File: src/rtl/xnor_behavioral.sv
// Bitwise XNOR with optional registered copy, an all-equal flag and a saturating match counter.
// Define XNOR_BEHAVIORAL_REG_EN to register y_q/all_eq; otherwise they follow Y and &Y combinationally.
`timescale 1ns/1ps
module xnor_behavioral #(
  parameter int WIDTH = 1,
  parameter int CNT_W = 8
) (
  output logic [WIDTH-1:0] Y,
  input  logic [WIDTH-1:0] A,
  input  logic [WIDTH-1:0] B,
  input  logic             clk,
  input  logic             rst_n,
  input  logic             en,
  input  logic             clr,
  output logic [WIDTH-1:0] y_q,
  output logic             all_eq,
  output logic [CNT_W-1:0] eq_cnt,
  output logic             cnt_sat
);

  localparam logic [CNT_W-1:0] CNT_MAX = {CNT_W{1'b1}};

  logic match;

  // A continuous assign keeps X/Z on any input bit visible as X on Y.
  assign Y     = ~(A ^ B);
  assign match = &Y;

  assign cnt_sat = (eq_cnt == CNT_MAX);

  // NOTE: state is updated with non-blocking assignments so every register samples
  // pre-edge values; blocking here would create order-dependent simulation races.
  always_ff @(posedge clk or negedge rst_n) begin
    if (!rst_n) begin
      eq_cnt <= '0;
    end else if (clr) begin
      eq_cnt <= '0;
    end else if (en && match && !cnt_sat) begin
      eq_cnt <= eq_cnt + 1'b1;
    end
  end

`ifdef XNOR_BEHAVIORAL_REG_EN
  // Reset value is the XNOR of two zero operands, so the flag starts asserted.
  always_ff @(posedge clk or negedge rst_n) begin
    if (!rst_n) begin
      y_q    <= '1;
      all_eq <= 1'b1;
    end else if (en) begin
      y_q    <= Y;
      all_eq <= match;
    end
  end
`else
  assign y_q    = Y;
  assign all_eq = match;
`endif

endmodule

File: config.mk
export PLATFORM = asap7
export DESIGN_NAME = xnor_behavioral
export DESIGN_NICKNAME = d
export VERILOG_FILES = /design/src/rtl/xnor_behavioral.sv
export SDC_FILE = /design/constraint.sdc
export NUM_CORES = 1
export LEC_CHECK = 0
export BUFFER_PORTS_ARGS = -buffer_cell BUFx2_ASAP7_75t_R
export CAP_MARGIN = 25
export CORE_ASPECT_RATIO = 1.25
export CORE_MARGIN = 1.2
export CORE_UTILIZATION = 30
export CORNER = BC
export DETAILED_ROUTE_END_ITERATION = 6
export MAX_ROUTING_LAYER = M5
export PLACE_DENSITY = 0.59
export SLEW_MARGIN = 20
export SYNTH_ARGS = -nofsm -noshare
export SYNTH_HDL_FRONTEND = slang
export SYNTH_SLANG_ARGS = --single-unit
File: constraint.sdc
# times in ps, capacitances in fF
create_clock -name clk -period 318 [get_ports clk]
set_clock_uncertainty 15 [all_clocks]
set_input_delay 31.8 -clock clk [delete_from_list [all_inputs] [get_ports clk]]
set_output_delay 31.8 -clock clk [all_outputs]
set_load 0.5 [all_outputs]
==> flow_summary.ini, run 1 <==
[timing]
rsz0062_at_grt = false
min_period_ps = 206
timing.fmax_mhz = 4860
hold_violations = 0
timing.final.ws_setup_ps = 112
slew_violations = 0
slew_headroom = 0.847
setup_tns_ps = 0
setup_viol = 0
worstMarginPinSlew_ps = 48.9
finalCritPeriodShare = 0.647

[layout]
largest_reg_flops = 8
synthToLayoutAreaGrowth_pct = 35.7
fin_area_sq_um = 10.0
final_layout_size_suffix_gt1_frac = 0.415
fin_util = 0.447
multi_input_area_sq_um = 3.41
seq_area_sq_um = 3.03
largestRegisters = eq_cnt x8
nFillCells = 130
largest_register = eq_cnt
antenna_cells = 0
fin_nets = 90

[synthesis]
ys.flop_type = DFFASRHQNx1
synthTopCellsByCount = INVx1 (12), DFFASRHQNx1 (8), AOI21x1 (5), AO21x1 (4)
yosysWarnings = 1
yosysMostFrequentCell = INVx1
synth-seq-cells = 8
async_flop_share = 1.00
synthCells = 57
yosysTopAreaCell = DFFASRHQNx1
synth_area_sq_um = 7.39
syn_area_per_cell_sq_um = 0.130
synth.distinct_cells = 23
synth_area_leaders = DFFASRHQNx1 (41%), AOI21x1 (7.9%), INVx1 (7.1%)
ys_seq_area_frac = 0.410
netlist.area_leader.share = 0.410

[clock_network]
cts_tree = built
clkTransAtPathRegs_ps = 11
numCtsBuffers = 3
cts_setup_buffers = 0
ctsHoldBuffers = 2
post_cts_resized = 0
cts_max_level = 1
clock-sinks = 8
clockRootBuffer = BUFx2
cts_buffer_depth = 2
clock_latency_ps = 27

[place]
dp_slack_ps = 119
dp_hpwl_um = 116
portBuffers = 17
post_dp_cell_area_sq_um = 9.67
place_congestion = 0.467

[detailed_routing]
ant_nets = 0
drt_first_iter_violations = 13
drc_errors = 0
num_vias = 573
viasPerCell = 4.78
first_pass_iters = 2
wl_um = 148
wl_per_cell_um = 1.23

[power_and_ir_drop]
seqPwrFrac = 0.374
cellPowerDensity_nw_per_um2 = 6370
clockPowerShare = 0.399
power.switching_mw = 0.0222
swShare = 0.347
power.total_mw = 0.0639
power.leakage_nw = 4.66
pwr-share-comb = 0.226
ir_worst_vdd_mv = 1.70
internal_power_mw = 0.0417

[setup_path]
r2r-end = eq_cnt[0]
startpoint = eq_cnt[0]
crit_fanout = 6
start_kind = flop
crit_required_ps = 271
r2r_setup_slack_ps = 117
worstRegToRegCells = 4
crit_type = reg -> out
worstSetupEndpoint = cnt_sat
cp-end-kind = primary output
critPathArrivalTime_ps = 159
r2r_start = eq_cnt[0]

[die]
initial_core_util = 0.329
dieArea_sq_um = 54.4
row_count = 19
die_width_um = 6.84
fp.dieH_um = 7.95
ios = 18
core-area_sq_um = 22.4

[min_path]
hold_class = in -> async

[flow_run]
max_cap_viol_count = 0

[global_route]
grt.overflow.total = 0
grt_pass1_wl_um = 228
gr-usage-all-layers = 0.0467
grt_max_degree = 15
grt_pass1_vias = 540

[outcome]
status = finished, final reports clean
-- cells by family (layout without fill, tap and decap cells) --
group,Yosys count,after routing,synth area share
xor+xnor,2,2,0.0454
compound gates,13,13,0.183
simple gates,17,17,0.233
other cells,1,8,0.00592
flops,8,8,0.410
buf+inv,16,34,0.122
-- worst min-delay path by stage --
| stage | endpoint | from |
|---|---|---|
| 2_1_floorplan | eq_cnt[0] | rst_n |
| 3_3_place_gp | eq_cnt[7] | rst_n |
| 3_5_place_dp | eq_cnt[7] | rst_n |
| 4_1_cts | eq_cnt[7] | rst_n |
| 5_1_grt | eq_cnt[7] | rst_n |
| 6_report | eq_cnt[7] | rst_n |
-- per-stage QoR --
stage / hold WS [ps] / std cells
after global routing: 9.72 / 120
after CTS: 8.95 / 120
final: 8.32 / 120
after detailed placement: 21.8 / 115
after global placement: 21.8 / 115
after floorplan: -0.103 / 64
-- final cells by class --
cell class / count / area share
clock buffers: 3 / 0.0218
inverters: 12 / 0.0523
multi-input cells: 32 / 0.340
flip-flops and latches: 8 / 0.302
well taps: 38 / 0.110
tie cells: 8 / 0.0349
repair buffers: 19 / 0.138
-- metal layers --
layer,wire length [um],GRT usage,vias to the layer above
M1,-,-,229
M2,62,0.0813,308
M3,62,0.0622,30
M4,15,0.00896,6
M5,8,0.0245,0
M6,0,-,0
M7,0,-,-
-- critical path, stage by stage (launching register included) --
cell and delay [ps]:
DFFASRHQNx1 57, OR4x1 33, OR2x4 23, INVx1 6
BUFx2 12
-- power by group through the flow --
stage               registers [mW]  clock network [mW]  logic [mW]
floorplan                   0.0242                   0      0.0110
global placement            0.0244                   0      0.0140
detailed placement          0.0244                   0      0.0140
CTS                         0.0239              0.0259      0.0146
global route                0.0240              0.0275      0.0154
finish                      0.0239              0.0255      0.0145
-- cell usage in the layout (no fill, tap or decap) --
master       synthesis  final
AND2x2               2      2
AND3x1               1      1
AND3x2               1      1
AND4x1               2      2
AND4x2               3      3
AO21x1               4      4
AO21x2               1      1
AOI21x1              5      5
BUFx2                2     22
DFFASRHQNx1          8      8
INVx1               12     12
NAND2x1              1      1
NOR2x1               2      2
OA211x2              1      1
OA21x2               2      2
OR2x4                1      1
OR4x1                3      3
OR5x1                1      1
TIEHIx1              1      8
XNOR2x1              1      1
XNOR2x2              1      1
No activity file was read; power rests on OpenSTA's default activity.
==> run 2: changes to the inputs <==
Settings changed: PLACE_DENSITY 0.59 to 0.61.
Clock period 318 ps to 170 ps, I/O delays scaled along.
==> flow_summary.ini, run 2 (synthesized netlist as in run 1, its figures left out) <==
[timing]
setup_viol = 9
timing.fmax_mhz = 5560
slew_headroom = 0.858
worstMarginPinSlew_ps = 45.4
finalCritPeriodShare = 1.06
slew_violations = 0
min_period_ps = 180
rsz0062_at_grt = true
hold_violations = 0
timing.final.ws_setup_ps = -9.99

[die]
initial_core_util = 0.329
row_count = 19
core-area_sq_um = 22.4
dieArea_sq_um = 54.4
ios = 18
die_width_um = 6.84
fp.dieH_um = 7.95

[place]
placedCellCount = 129
dp_slack_ps = -11.9
portBuffers = 17
dp_hpwl_um = 141
place_congestion = 0.522

[detailed_routing]
wl_um = 176
ant_nets = 0
first_pass_iters = 2
drt_first_iter_violations = 18
num_vias = 668
viasPerCell = 4.74
wl_m4_um = 19
wl_m3_um = 87
wirelength_m2_um = 58
wl_per_cell_um = 1.25
drc_errors = 0

[setup_path]
worstRegToRegCells = 5
crit_fanout = 8
critPathMaxStageDelay_ps = 45
r2r-end = eq_cnt[5]
worstSetupEndpoint = eq_cnt[5]
cp_cell_sequence = OR4x1, OA211x2, BUFx3, AOI21x1, OA21x2
startpoint = eq_cnt[2]
critPathTopFamily = compound AO/OA/AOI/OAI gates
crit_buf_inv = 1
cp_num_cells = 5
crit_required_ps = 169
critPathArrivalTime_ps = 179
cp-end-kind = flop
r2r_start = eq_cnt[2]
start_kind = flop
cp_slowest_cell = DFFASRHQNx1
r2r_setup_slack_ps = -10
crit_type = reg -> reg

[power_and_ir_drop]
seqPwrFrac = 0.320
internal_power_mw = 0.0891
clockPowerShare = 0.358
pwr-share-comb = 0.322
ir_worst_vdd_mv = 3.60
power.total_mw = 0.134
cellPowerDensity_nw_per_um2 = 11200
power.leakage_nw = 7.03
power.switching_mw = 0.0450
swShare = 0.335

[global_route]
grt.overflow.total = 0
gr-usage-m2 = 0.0860
grt_max_degree = 10
grt_pass1_wl_um = 303
m3_usage = 0.0990
use_m4 = 0.0122
busiest_layer = M3
grt_pass1_vias = 712
gr-usage-all-layers = 0.0605

[layout]
nFillCells = 131
antenna_cells = 0
largest_register = eq_cnt
synthToLayoutAreaGrowth_pct = 61.7
fin_nets = 111
final_layout_size_suffix_gt1_frac = 0.544
final_cell_mix = BUFx2 (25), BUFx3 (16), INVx1 (11)
largest_reg_flops = 8
final_cells = 141
largestRegisters = eq_cnt x8
fin_util = 0.533
layout_commonest_cell = BUFx2

[clock_network]
cts_buffer_depth = 2
clock-sinks = 8
clock_latency_ps = 27
cts_tree = built
numCtsBuffers = 3
clkTransAtPathRegs_ps = 12
cts_max_level = 1
clockRootBuffer = BUFx2

[min_path]
hold_class = in -> async

[outcome]
status = finished, violations left
violations = setup timing

[flow_run]
max_cap_viol_count = 0
[run 2: cell count changes in the layout (fill, tap and decap cells not counted), sizes merged]
cell	change
BUF	+21
[run 2: worst min-delay path by stage]
stage	cells past startpoint	startpoint	slack (ps)	endpoint
finish	4	rst_n	5	eq_cnt[7]
global route	4	rst_n	6	eq_cnt[7]
CTS	4	rst_n	5	eq_cnt[7]
detailed placement	1	rst_n	7	eq_cnt[7]
global placement	1	rst_n	7	eq_cnt[7]
floorplan	0	rst_n	-15	eq_cnt[0]
[run 2: per-layer routing]
| layer | vias up | share of wire |
|---|---|---|
| M7 | - | 0 |
| M6 | 0 | 0 |
| M5 | 0 | 0.063 |
| M4 | 9 | 0.11 |
| M3 | 43 | 0.49 |
| M2 | 345 | 0.33 |
| M1 | 271 | - |
[run 2: tightest hold or removal path, stage by stage]
cell and delay [ps]:
BUFx2 10, BUFx2 11, BUFx2 11, BUFx2 20
[run 2: final cells by class]
type / count / area, sq um / area share
repair buffers: 40 / 3.30 / 0.276
flip-flops and latches: 8 / 3.03 / 0.254
inverters: 12 / 0.539 / 0.0451
tie cells: 8 / 0.350 / 0.0293
well taps: 38 / 1.11 / 0.0927
clock buffers: 3 / 0.219 / 0.0183
multi-input cells: 32 / 3.41 / 0.285
[run 2: timing repair]
action | CTS | global route
endpoints found under the setup margin | 9 | 10
setup buffers | 4 | 0
hold endpoints to repair | 11 | 0
resized for setup | 1 | 1
hold buffers | 5 | 0
gates cloned | 0 | 0
pin swaps | 9 | 3
[run 2: stage by stage]
| step | TNS (ps) | hold slack (ps) | instance area [sq um] |
|---|---|---|---|
| after global routing | -109 | 5.65 | 12.0 |
| after floorplan | -92.5 | -14.9 | 7.70 |
| after CTS | -66.3 | 5.14 | 11.9 |
| final | -66.1 | 4.86 | 12.0 |
| after detailed placement | -66.2 | 7.15 | 10.9 |
| after global placement | -58.7 | 7.12 | 10.9 |
[run 2: power by group through the flow]
| stage | sequential (mW) | combinational [mW] | clock, mW |
|---|---|---|---|
| floorplan | 0.0453 | 0.0205 | 0 |
| global placement | 0.0437 | 0.0368 | 0 |
| detailed placement | 0.0438 | 0.0370 | 0 |
| CTS | 0.0429 | 0.0432 | 0.0481 |
| global route | 0.0429 | 0.0460 | 0.0511 |
| finish | 0.0428 | 0.0432 | 0.0480 |
==> run 3: changes to the inputs <==
Settings changed: REMOVE_ABC_BUFFERS set to 1.
==> flow_summary.ini, run 3 (synthesized netlist as in run 1, its figures left out) <==
[global_route]
grt_pass1_wl_um = 291
gr-usage-all-layers = 0.0579
grt_pass1_vias = 677
grt_max_degree = 10
grt.overflow.total = 0

[timing]
timing.final.ws_setup_ps = -8.21
slew_headroom = 0.862
min_period_ps = 178
timing.fmax_mhz = 5610
worstMarginPinSlew_ps = 44.1
slew_violations = 0
hold_violations = 0
holdWs_ps = 5.43
rsz0062_at_grt = true
finalCritPeriodShare = 1.05
setup_viol = 9

[setup_path]
crit_buf_inv = 1
crit_required_ps = 169
critPathTopFamily = simple AND/OR/NAND/NOR gates
cp_cell_sequence = BUFx3, OR5x1, NOR2x1, AND4x2, AO21x1
cp_slowest_cell = DFFASRHQNx1
worstRegToRegCells = 5
crit_fanout = 3
cp-end-kind = flop
start_kind = flop
crit_type = reg -> reg
cp_num_cells = 5
critPathArrivalTime_ps = 178
critPathMaxStageDelay_ps = 43

[place]
dp_hpwl_um = 138
portBuffers = 17
post_dp_cell_area_sq_um = 10.7
placedCellCount = 126
place_congestion = 0.485

[detailed_routing]
wl_per_cell_um = 1.26
num_vias = 648
wirelength_m2_um = 68
ant_nets = 0
drt_first_iter_violations = 4
first_pass_iters = 2
wl_m3_um = 84
wl_um = 173
viasPerCell = 4.73
drc_errors = 0
wl_m4_um = 11

[layout]
final_layout_size_suffix_gt1_frac = 0.525
final_cells = 137
fin_area_sq_um = 11.6
nFillCells = 145
largestRegisters = eq_cnt x8
synthToLayoutAreaGrowth_pct = 57.2
largest_reg_flops = 8
largest_register = eq_cnt
final_cell_mix = BUFx2 (24), BUFx3 (13), INVx1 (11)
antenna_cells = 0
layout_commonest_cell = BUFx2
seq_area_sq_um = 3.03
fin_nets = 107
multi_input_area_sq_um = 3.41

[clock_network]
cts_buffer_depth = 2
numCtsBuffers = 3
clock_latency_ps = 28
clockRootBuffer = BUFx2
clkTransAtPathRegs_ps = 12
cts_tree = built
clock-sinks = 8
cts_max_level = 1

[flow_run]
max_cap_viol_count = 0

[outcome]
status = finished, violations left
violations = setup timing

[power_and_ir_drop]
ir_worst_vdd_mv = 3.38
power.leakage_nw = 6.77
power.total_mw = 0.131
cellPowerDensity_nw_per_um2 = 11300

[min_path]
hold_class = in -> async

[die]
row_count = 19
dieArea_sq_um = 54.4
die_width_um = 6.84
fp.dieH_um = 7.95
initial_core_util = 0.329
core-area_sq_um = 22.4
ios = 18
[run 3: cell count changes in the layout (fill, tap and decap cells not counted), sizes merged]
| cell | previous run | this run |
|---|---|---|
| BUF | 43 | 39 |
[run 3: layout make-up]
cell class                 count  area share
multi-input combinational     32       0.294
sequential                     8       0.261
timing repair buffer          36       0.255
tap                           38      0.0954
inverter                      12      0.0464
tie                            8      0.0301
clock buffer                   3      0.0188
[run 3: final timing paths]
check	from	endpoint	slack, ps
max	eq_cnt[0]	eq_cnt[6]	-8
min	rst_n	eq_cnt[6]	5
max reg2reg	eq_cnt[0]	eq_cnt[6]	-8
min reg2reg	eq_cnt[7]	eq_cnt[7]	39
max in group asynchronous	rst_n	eq_cnt[3]	123
min in group clk	clr	eq_cnt[6]	10
[run 3: power by group]
part	leakage, nW	internal (mW)	switching [mW]
Sequential	0.803	0.0419	0.000921
Combinational	5.84	0.0206	0.0189
Clock	0.130	0.0237	0.0248
Total	6.77	0.0862	0.0446
[run 3: tightest hold or removal path, cell delays in order]
cell and delay, ps:
BUFx2 10, BUFx2 11, BUFx2 11, BUFx2 21
[run 3: repair_timing]
item,in CTS,in global routing
setup buffers,3,1
gates resized for setup,2,1
pin swaps,11,5
endpoints found under the hold margin,10,0
hold buffers,4,0
setup endpoints to repair,9,9
[run 3: through the flow]
step                       util  setup TNS [ps]  setup slack [ps]
after floorplan               -           -95.4             -21.9
after CTS                 0.513           -52.3             -9.42
final                     0.518           -51.7             -8.21
after global placement    0.476           -36.8             -7.84
after global routing      0.518           -86.4             -13.0
after detailed placement  0.476           -44.6             -9.35
[run 3: per-layer routing]
layer / vias up / share of wire / GRT usage
M6: 0 / 0 / -
M2: 352 / 0.39 / 0.0913
M1: 263 / - / -
M4: 7 / 0.064 / 0.00814
M7: - / 0 / -
M3: 26 / 0.49 / 0.0924
M5: 0 / 0.052 / 0.0237
